Note: the PDK is modified. The flow below ran on IHP SG13G2 with a modified .lib file, in which the cells' delays, pin capacitances and power were randomly rescaled. The results are therefore not those of the original IHP SG13G2. The other PDK files (.lef, .gds, wire RC) are unchanged.

===== src/rtl/pipe_rca4.sv =====
// Four-stage pipelined 4-bit ripple-carry adder: one full adder per stage, carry registered between stages.
// Inputs sampled at edge N appear on Sum/Cout after edge N+3; no handshake, a new operand set every cycle.
module pipe_rca4 (
    output logic       Cout,
    output logic [3:0] Sum,
    input  logic [3:0] A,
    input  logic [3:0] B,
    input  logic       Cin,
    input  logic       Clk,
    input  logic       Rst
);

    // Returns {carry_out, sum} of one bit position.
    function automatic logic [1:0] full_add(input logic a, input logic b, input logic c);
        return {1'b0, a} + {1'b0, b} + {1'b0, c};
    endfunction

    // Stage 1: bit 0 done, bits 3:1 of the operands ride along.
    logic       s1_sum;
    logic       s1_c;
    logic [3:1] s1_a;
    logic [3:1] s1_b;

    // Stage 2: bits 1:0 done.
    logic [1:0] s2_sum;
    logic       s2_c;
    logic [3:2] s2_a;
    logic [3:2] s2_b;

    // Stage 3: bits 2:0 done.
    logic [2:0] s3_sum;
    logic       s3_c;
    logic       s3_a;
    logic       s3_b;

    // Stage 4: complete result, drives the outputs directly.
    logic [3:0] s4_sum;
    logic       s4_c;

    always_ff @(posedge Clk or posedge Rst) begin
        if (Rst) begin
            s1_sum <= 1'b0;
            s1_c   <= 1'b0;
            s1_a   <= '0;
            s1_b   <= '0;
            s2_sum <= '0;
            s2_c   <= 1'b0;
            s2_a   <= '0;
            s2_b   <= '0;
            s3_sum <= '0;
            s3_c   <= 1'b0;
            s3_a   <= 1'b0;
            s3_b   <= 1'b0;
            s4_sum <= '0;
            s4_c   <= 1'b0;
        end else begin
            {s1_c, s1_sum} <= full_add(A[0], B[0], Cin);
            s1_a           <= A[3:1];
            s1_b           <= B[3:1];

            {s2_c, s2_sum[1]} <= full_add(s1_a[1], s1_b[1], s1_c);
            s2_sum[0]         <= s1_sum;
            s2_a              <= s1_a[3:2];
            s2_b              <= s1_b[3:2];

            {s3_c, s3_sum[2]} <= full_add(s2_a[2], s2_b[2], s2_c);
            s3_sum[1:0]       <= s2_sum;
            s3_a              <= s2_a[3];
            s3_b              <= s2_b[3];

            {s4_c, s4_sum[3]} <= full_add(s3_a, s3_b, s3_c);
            s4_sum[2:0]       <= s3_sum;
        end
    end

    assign Sum  = s4_sum;
    assign Cout = s4_c;

endmodule


===== config.mk =====
export PLATFORM = ihp-sg13g2
export DESIGN_NAME = pipe_rca4
export DESIGN_NICKNAME = d
export VERILOG_FILES = /design/src/rtl/pipe_rca4.sv
export SDC_FILE = /design/constraint.sdc
export NUM_CORES = 1
export LEC_CHECK = 0
export CAP_MARGIN = 30
export CORE_AREA = 22 22 85 88
export CTS_CLUSTER_SIZE = 6
export DETAILED_ROUTE_END_ITERATION = 12
export DIE_AREA = 0 0 107 110
export DONT_BUFFER_PORTS = 1
export LIB_FILES = /design/modified/sg13g2_stdcell_typ_1p20V_25C.lib
export PLACE_DENSITY = 0.64
export SLEW_MARGIN = 20
export SYNTH_ARGS = -nofsm -noshare
export SYNTH_HDL_FRONTEND = slang
export SYNTH_SLANG_ARGS = --single-unit

===== constraint.sdc =====
create_clock -name Clk -period 1 [get_ports Clk]
set_clock_uncertainty 0.05 [all_clocks]
set_input_delay 0.1 -clock Clk [delete_from_list [all_inputs] [get_ports Clk]]
set_output_delay 0.1 -clock Clk [all_outputs]
set_load 0.02 [all_outputs]

===== ihp-sg13g2_excerpts/config.mk =====
# Some lines of ihp-sg13g2/config.mk
# A value set with ?= is a default, which the design's own settings replace.
export DONT_USE_CELLS += \
sg13g2_lgcp_1 \
sg13g2_sighold \
sg13g2_slgcp_1 \
sg13g2_dfrbp_2
export MIN_ROUTING_LAYER    ?= Metal2
export MAX_ROUTING_LAYER    ?= Metal5

===== ihp-sg13g2_excerpts/tech.lef =====
# Some lines of ihp-sg13g2/lef/sg13g2_tech.lef
LAYER Metal1
  TYPE ROUTING ;
  DIRECTION HORIZONTAL ;
  PITCH 0.42 ;
  WIDTH 0.16 ;
END Metal1
LAYER Metal2
  TYPE ROUTING ;
  DIRECTION VERTICAL ;
  PITCH 0.48 ;
  WIDTH 0.20 ;
END Metal2
LAYER Metal3
  TYPE ROUTING ;
  DIRECTION HORIZONTAL ;
  PITCH 0.42 ;
  WIDTH 0.20 ;
END Metal3
LAYER Metal4
  TYPE ROUTING ;
  DIRECTION VERTICAL ;
  PITCH 0.48 ;
  WIDTH 0.20 ;
END Metal4
LAYER Metal5
  TYPE ROUTING ;
  DIRECTION HORIZONTAL ;
  PITCH 0.42 ;
  WIDTH 0.20 ;
END Metal5
# Some lines of ihp-sg13g2/lef/sg13g2_stdcell.lef
SITE CoreSite
  CLASS CORE ;
  SIZE 0.48 BY 3.78 ;
END CoreSite

===== ihp-sg13g2_excerpts/setRC.tcl =====
# Some lines of ihp-sg13g2/setRC.tcl
# kohm/um and pF/um, for estimates until the routed wires are extracted.
set_layer_rc -layer Metal2 -resistance 2.53519E-03 -capacitance 1.69121E-04
set_layer_rc -layer Metal3 -resistance 1.54329E-03 -capacitance 1.82832E-04
set_layer_rc -layer Metal4 -resistance 6.31424E-04 -capacitance 1.66454E-04
set_layer_rc -layer Metal5 -resistance 6.84051E-04 -capacitance 8.57431E-05
set_wire_rc -signal -resistance 2.07259E-03 -capacitance 1.73072E-04
set_wire_rc -clock -resistance 2.48603E-03 -capacitance 1.44812E-04

===== ihp-sg13g2_excerpts/modified/cells.lib =====
/* modified .lib (not the original values) */
/* Excerpt of the modified library that the flow read. It holds, for a selection of cell families,
   the type with the most total area after synthesis. It also covers part of the worst setup path
   after layout. Some of that path's arcs have their delay table, with only the index points near
   the path's slews and loads. Where several tables fit an arc's edges, the slowest sets its delay;
   tables that set no delay on this path are left out. Further tables are examples, with their first
   few index points only. Everything else is left out. */
/* /design/modified/sg13g2_stdcell_typ_1p20V_25C.lib (modified) */
library (sg13g2_stdcell_typ_1p20V_25C) {
  delay_model : table_lookup;
  capacitive_load_unit (1,pf);
  leakage_power_unit : "1pW";
  time_unit : "1ns";
  voltage_unit : "1V";
  input_threshold_pct_fall : 50;
  input_threshold_pct_rise : 50;
  nom_voltage : 1.2;
  output_threshold_pct_fall : 50;
  output_threshold_pct_rise : 50;
  slew_lower_threshold_pct_fall : 20;
  slew_lower_threshold_pct_rise : 20;
  slew_upper_threshold_pct_fall : 80;
  slew_upper_threshold_pct_rise : 80;
  power_lut_template (POWER_7x7ds1) {
    variable_1 : input_transition_time;
    variable_2 : total_output_net_capacitance;
  }
  lu_table_template (TIMING_DELAY_7x7ds1) {
    variable_1 : input_net_transition;
    variable_2 : total_output_net_capacitance;
  }
  power_lut_template (passive_POWER_7x1ds1) {
    variable_1 : input_transition_time;
  }
  cell (sg13g2_a21oi_1) {
    area : 9.072;
    cell_leakage_power : 98.4502;
    pin (Y) {
      direction : "output";
      function : "!((A1*A2)+B1)";
      timing () {
        related_pin : "A1";
        timing_sense : negative_unate;
        timing_type : combinational;
        cell_rise (TIMING_DELAY_7x7ds1) {
          index_1 ("0.0186, 0.0966, 0.174");
          index_2 ("0.001, 0.0234");
          values ( \
            "0.0788091, 0.300221", \
            "0.122048, 0.354752", \
            "0.145717, 0.400599" \
          );
        }
      }
    }
    pin (A1) {
      direction : "input";
      capacitance : 0.0029235;
    }
    pin (A2) {
      direction : "input";
      capacitance : 0.00295801;
    }
    pin (B1) {
      direction : "input";
      capacitance : 0.00279194;
    }
  }
  cell (sg13g2_dfrbpq_1) {
    area : 48.9888;
    cell_leakage_power : 408.413;
    pin (Q) {
      direction : "output";
      function : "IQ";
      timing () {
        related_pin : "CLK";
        timing_sense : non_unate;
        timing_type : rising_edge;
        cell_rise (TIMING_DELAY_7x7ds1) {
          index_1 ("0.0186, 0.0966");
          index_2 ("0.001, 0.0234");
          values ( \
            "0.157875, 0.223772", \
            "0.195822, 0.262299" \
          );
        }
      }
    }
    pin (CLK) {
      direction : "input";
      capacitance : 0.00221574;
      internal_power () {
        rise_power (passive_POWER_7x1ds1) {
          index_1 ("0.0186, 0.0966");
          values ( \
            "0.0186691, 0.0180162" \
          );
        }
      }
    }
    pin (D) {
      direction : "input";
      capacitance : 0.0011357;
    }
    pin (RESET_B) {
      direction : "input";
      capacitance : 0.00406933;
    }
    ff (IQ,IQN) {
      clear : "RESET_B'";
      clocked_on : "CLK";
      next_state : "D";
    }
  }
  cell (sg13g2_inv_1) {
    area : 5.4432;
    cell_leakage_power : 72.4537;
    pin (Y) {
      direction : "output";
      function : "!(A)";
      timing () {
        related_pin : "A";
        timing_sense : negative_unate;
        timing_type : combinational;
        cell_rise (TIMING_DELAY_7x7ds1) {
          index_1 ("0.0186, 0.0966");
          index_2 ("0.001, 0.0234, 0.039");
          values ( \
            "0.0252946, 0.104423, 0.157609", \
            "0.0489951, 0.156676, 0.211981" \
          );
        }
      }
    }
    pin (A) {
      direction : "input";
      capacitance : 0.0031542;
    }
  }
  cell (sg13g2_nor2_1) {
    area : 7.2576;
    cell_leakage_power : 60.5342;
    pin (Y) {
      direction : "output";
      function : "!(A+B)";
      timing () {
        related_pin : "A";
        timing_sense : negative_unate;
        timing_type : combinational;
        cell_rise (TIMING_DELAY_7x7ds1) {
          index_1 ("0.0186, 0.0966, 0.174");
          index_2 ("0.001, 0.0234");
          values ( \
            "0.0461427, 0.190209", \
            "0.0721717, 0.224444", \
            "0.0863148, 0.254316" \
          );
        }
      }
      internal_power () {
        related_pin : "B";
        rise_power (POWER_7x7ds1) {
          index_1 ("0.0186, 0.0966");
          index_2 ("0.001, 0.0234");
          values ( \
            "0.00242614, 0.00287993", \
            "0.00233554, 0.00260482" \
          );
        }
      }
    }
    pin (A) {
      direction : "input";
      capacitance : 0.00343597;
    }
    pin (B) {
      direction : "input";
      capacitance : 0.00329854;
    }
  }
  cell (sg13g2_xnor2_1) {
    area : 14.5152;
    cell_leakage_power : 140.232;
    pin (Y) {
      direction : "output";
      function : "!(A^B)";
      timing () {
        related_pin : "A";
        timing_sense : positive_unate;
        timing_type : combinational;
        when : "B";
        cell_rise (TIMING_DELAY_7x7ds1) {
          index_1 ("0.0186, 0.0966, 0.174");
          index_2 ("0.001, 0.0234, 0.039");
          values ( \
            "0.110116, 0.212764, 0.278085", \
            "0.156904, 0.261038, 0.326681", \
            "0.188909, 0.29472, 0.360617" \
          );
        }
      }
      timing () {
        related_pin : "B";
        timing_sense : positive_unate;
        timing_type : combinational;
        when : "A";
        cell_rise (TIMING_DELAY_7x7ds1) {
          index_1 ("0.0966, 0.174");
          index_2 ("0.001, 0.0234");
          values ( \
            "0.1515, 0.25468", \
            "0.183735, 0.288265" \
          );
        }
      }
      internal_power () {
        related_pin : "B";
        rise_power (POWER_7x7ds1) {
          index_1 ("0.0186, 0.0966");
          index_2 ("0.001, 0.0234");
          values ( \
            "0.0150343, 0.0149718", \
            "0.014397, 0.014695" \
          );
        }
      }
    }
    pin (A) {
      direction : "input";
      capacitance : 0.00517205;
    }
    pin (B) {
      direction : "input";
      capacitance : 0.00468125;
    }
  }
}

The following results are with the modified .lib, not the original.
Yosys cells after proc, flatten, opt, wreduce, memory -nomap -nowiden
Cells that the tools add are included.
- add/sub/neg operators: 8
- operators with widths (kind ; number):
    1-bit by 1-bit adder with 2-bit output ; 4
    2-bit by 1-bit adder with 2-bit output ; 4
- input bits: 11
- bits in registers: 26
- output and inout bits: 5
- word-level logic and storage cells: 22

Depth between registers and ports, before layout
- depth after elaboration: 2
- gate-level depth with buffers: 2
- mapped depth without buffers: 2

Least setup slack after synthesis
No wires, ideal clock.
- kind: flip-flop to flip-flop
- start point: register s3_a
- end point: register s4_sum[3], in the netlist Sum[3]
- library setup time: 0.138 ns
- cell stages (with the launch flop): 3
- slack: 0.323 ns
- path buffers: 0
- arrival time: 0.489 ns
- clock period less this slack: 0.677 ns
- path through: dfrbpq_1 xnor2_1 xnor2_1
- longest elaborated chain between the ends: 2
- ends and longest elaborated chain (item ; RTL line ; text):
    from (decl) ; 33 ; logic s3_a;
    from (signal assigned) ; 68 ; s3_a <= s2_a[3];
    1-bit by 1-bit adder with 2-bit output ; 15 ; return {1'b0, a} + {1'b0, b} + {1'b0, c};
    2-bit by 1-bit adder with 2-bit output ; 15 ;
    to (signal assigned) ; 71 ; {s4_c, s4_sum[3]} <= full_add(s3_a, s3_b, s3_c);
    to (decl) ; 37 ; logic [3:0] s4_sum;
Every way passes these cells.

Worst setup path after layout
Same ends and word-level chain as after synthesis.

The excerpt's cells in the synthesized netlist
- cells by type (library cell ; number ; area of all instances (um^2)):
    dfrbpq_1 ; 26 ; 1273.7
    xnor2_1 ; 8 ; 116.1
    nor2_1 ; 8 ; 58.1
    a21oi_1 ; 4 ; 36.3
    inv_1 ; 1 ; 5.4
    all cells ; 47 ; 1489.6

Worst setup path after layout, arc by arc
With extracted wires. A load is pins plus wire; the timer also models wire resistance, so a delay can differ from the table's value at that load.
- kind: flip-flop to flip-flop
- clock arrival at the launching flip-flop: 0.2342 ns
- arcs (library cell ; timing arc ; edge in and out ; wire delay to the input (ns) ; input transition (ns) ; load capacitance (pF) ; arc delay (ns) ; output arrival (ns)):
    dfrbpq_1 ; CLK->Q ; rise->rise ; 0.0000 ; 0.0738 ; 0.0146 ; 0.2249 ; 0.4591
    xnor2_1 ; A->Y ; rise->rise ; 0.0001 ; 0.0684 ; 0.0072 ; 0.1685 ; 0.6278
    xnor2_1 ; B->Y ; rise->rise ; 0.0001 ; 0.1386 ; 0.0022 ; 0.1747 ; 0.8026
- arrival time: 0.8026 ns
- data required time: 1.0510 ns
- slack: 0.2484 ns

The following results are with the modified .lib, not the original.
==> results <==
- In the final layout, flip-flops and latches occupy 1274 um2.
- The critical path capture point type is a flip-flop.
- Dividing total power by cell area gives a power density of 1701 nW/um2.
- The number of placed instances, taps included, is 51.
- The number of antenna violations at the first check in global routing is 0.
- Relative to the synthesized area, the layout overhead comes to 16.20%.
- The quantity of I/O buffers inserted on ports is 0.
- On the final layout, the worst hold slack is 0.01837 ns.
- The part of the Yosys area used for sequential elements is 85.51%.
- The number of buffers and inverters on the critical path is 0.
- The critical path start-end classification is flip-flop to flip-flop.
- Max-cap violations in this run came to 0.
- STA puts the critical path data required time at 1.05 ns.
- The most numerous cell type found on the critical path is xnor2_1.
- 16 I/O pins were placed.
- The die boundary width is 107 um.
- The leftover overflow at the end of global routing is 0.
- The total track usage is 2.157%.
- The net count of the finished layout is 78.
- The flow ran to the end, and the final reports show no timing, DRC or antenna violations.
- Timing analysis after detailed placement gives a worst setup slack of 0.2646 ns.
- The first routing iteration left 13 violations.
- The count of vias placed by the detailed router is 330.
- The number of global-route vias before repair is 376.
- The CTS root buffer is buf_2.
- Measured against its own limit, the worst slew margin works out to 93.23%.
- The number of detailed-route iterations in the first pass is 2.
- The initial cell density of the core is 36.87%.
- The synthesized design devotes to its leading area cell type 85.51% of total area.
- The total count of hold-check failures in the final report is 0.
- In this run the core area contains 17 standard-cell rows.
- Along the worst path, the maximum fanout reaches 3.
- The floorplan step set the die height to 110 um.
- The post-detailed-placement half-perimeter wirelength is 984.4 um.
- In this design, the stage delay of the slowest critical-path cell is 0.22 ns.
- The flip-flop cell with the highest count after synthesis is dfrbpq_1.
- Summed over all cells, the static leakage comes to 196.4 nW.
- Setup repair after global routing left no endpoint under its margin.
- After the flow finishes, the layout carries non-filler instances totaling 67.
- Clock-pin slew was measured on the worst setup and hold paths at 0.07 ns.
- After detailed routing, the average wire length per cell comes to 22.04 um.
- Entering global routing, the biggest net connects 9 pins.
- The worst-path cell with the longest stage delay is dfrbpq_1.
- In the routed layout, each cell is associated on average with a via count of 4.925.
- Counting every sink on the clock net gives 26.
- The total negative slack is 0 ns.
- During tapcell insertion the tool placed 0 well taps.
- The antenna diode count is 0.
- By count the netlist is led by dfrbpq_1 (26), nor2_1 (8), xnor2_1 (8).
- The fraction of final layout cells sized beyond drive strength 1 is 11.94%.
- Synthesis produced a netlist with a net count of 58.
- The synthesized area is 1490 um2.
- Among all cell types in the netlist, the one instantiated most often is dfrbpq_1.
- Based on the critical path, the design can be clocked at up to 1330 MHz.
- The count of final setup violators is 0.
- The multi-input combinational cells in the finished layout cover a total of 210.5 um2.
- The final weighted congestion in routability-driven placement is 0.5145.
- The final critical-path required period is 0.7516 ns.
- In the post-synthesis netlist, the biggest area contributors are dfrbpq_1 (86%), xnor2_1 (7.8%), nor2_1 (3.9%).
- The synthesized design spends more area on one cell type than any other, namely dfrbpq_1.
- The type of the tightest min-delay check is primary input to flip-flop.
- The power after layout is 0.002945 W.
- After detailed routing, the number of remaining DRC violations is 0.
- The worst path setup slack after routing is 0.2484 ns.
- TritonCTS built the clock tree.
- For the worst setup path, the data arrival time is 0.80 ns.
- Once detail routing completed, the nets flagged for antenna violations numbered 0.
- The post-synthesis register bit count is 26.
- The number of gates resized after CTS was 0.
- The clock passes through at most 2 buffers.
- The count of H-tree levels built during CTS is 2.
- For the pin with the worst max-slew slack, the measured transition is 0.1697 ns.
- The number of inserted filler cells in the final layout is 228.
- For this run, the number of Yosys warnings is 1.
- For the worst-skew pair, the clock arrives at the later sink with an insertion delay of 0.23 ns.
- The mean instance size in the synthesized netlist is 31.69 um2.
- The routed design has 1.477 mm of wire.
- The max-fanout violation count is 0.
- The die outline area is 11770 um2.
- The count of different cell masters after synthesis is 5.
- After layout, the worst path uses 75.16% of the clock period.
- The area of the core is 4041 um2.
- Walking the worst path, the cells encountered are xnor2_1 > xnor2_1.
- The kind of cell with the highest combined delay on the critical path is XOR/XNOR gates.
- The critical path launch point type is a flip-flop.
- The number of max-slew violations in the final report is 0.
- The wire length of the first global-routing pass is 2.462 mm.
- The number of buffers created by CTS is 5.
- The peak ir drop on the vdd network is 6.579 mV.
- The cell count after synthesis came out at 47.
## metrics by stage
| step | util [%] | instance area, um2 |
|---|---|---|
| floorplan | - | 1490 |
| global placement | 37.63 | 1520 |
| detailed placement | 37.63 | 1520 |
| CTS | 42.84 | 1731 |
| global route | 42.84 | 1731 |
| finish | 42.84 | 1731 |
## metal layers
layer	part of all wire (%)	global-route usage, %	routed length [um]	vias to the layer above
Metal1	-	-	-	208
Metal2	52	5.147	761	122
Metal3	48	3.631	715	0
Metal4	0	0	0	0
Metal5	0	0	0	-
## worst register-to-register path, stage delays in order (launching register included)
cell and delay (ns):
dfrbpq_1 0.22, xnor2_1 0.17, xnor2_1 0.17
## cell usage in the layout, fill, tap and decap left out
cell           count
a21oi_1            4
buf_1              3
buf_2              8
dfrbpq_1          26
dlygate4sd3_1      9
inv_1              1
nor2_1             8
xnor2_1            8
## what timing repair did
action,4_1_cts,5_1_grt
hold endpoints to repair,8,0
setup buffers,0,0
hold buffers,9,0
## power breakdown
| group | internal, W | switching (W) | total (W) |
|---|---|---|---|
| registers | 0.00252 | 0.0000400 | 0.00256 |
| clock network | 0.000142 | 0.000163 | 0.000306 |
| logic | 0.0000545 | 0.0000237 | 0.0000782 |
## kinds of logic (layout without fill, tap and decap cells)
family | after synthesis | after routing | synth area share, %
flip-flops | 26 | 26 | 85.51
XOR/XNOR | 8 | 8 | 7.795
AND/OR/NAND/NOR | 8 | 8 | 3.898
AO/OA/AOI/OAI | 4 | 4 | 2.436
buffers and inverters | 1 | 21 | 0.3654
## path summary, 6_finish.rpt
| kind | from | end | slack [ns] | depth (start not counted) |
|---|---|---|---|---|
| worst min-delay path | B[0] | s1_sum | 0.02 | 2 |
| min in group asynchronous | Rst | s3_c | 0.09 | 1 |
| worst min register to register | s2_b[3] | s3_b | 0.15 | 0 |
| worst max-delay path | s3_a | Sum[3] | 0.25 | 2 |
| max in group asynchronous | Rst | Sum[2] | 0.55 | 2 |
| worst max register to register | s3_a | Sum[3] | 0.25 | 2 |
## flip-flops by register name (all words and copies together), names as in the netlist
name / count
Cout: 1
s3_sum: 3
s1_c: 1
s3_c: 1
s2_a: 2
s1_b: 3
s2_c: 1
s1_sum: 1
s2_sum: 2
s3_b: 1
s1_a: 3
s3_a: 1
s2_b: 2
Sum: 4
## area by class of cell
| type | count | share of cell area (%) |
|---|---|---|
| Multi-Input combinational cell | 20 | 12.16 |
| Clock buffer | 7 | 3.669 |
| Inverter | 1 | 0.3145 |
| Sequential cell | 26 | 73.58 |
| Timing Repair Buffer | 13 | 10.27 |
Power figures use the tool's default switching activity.
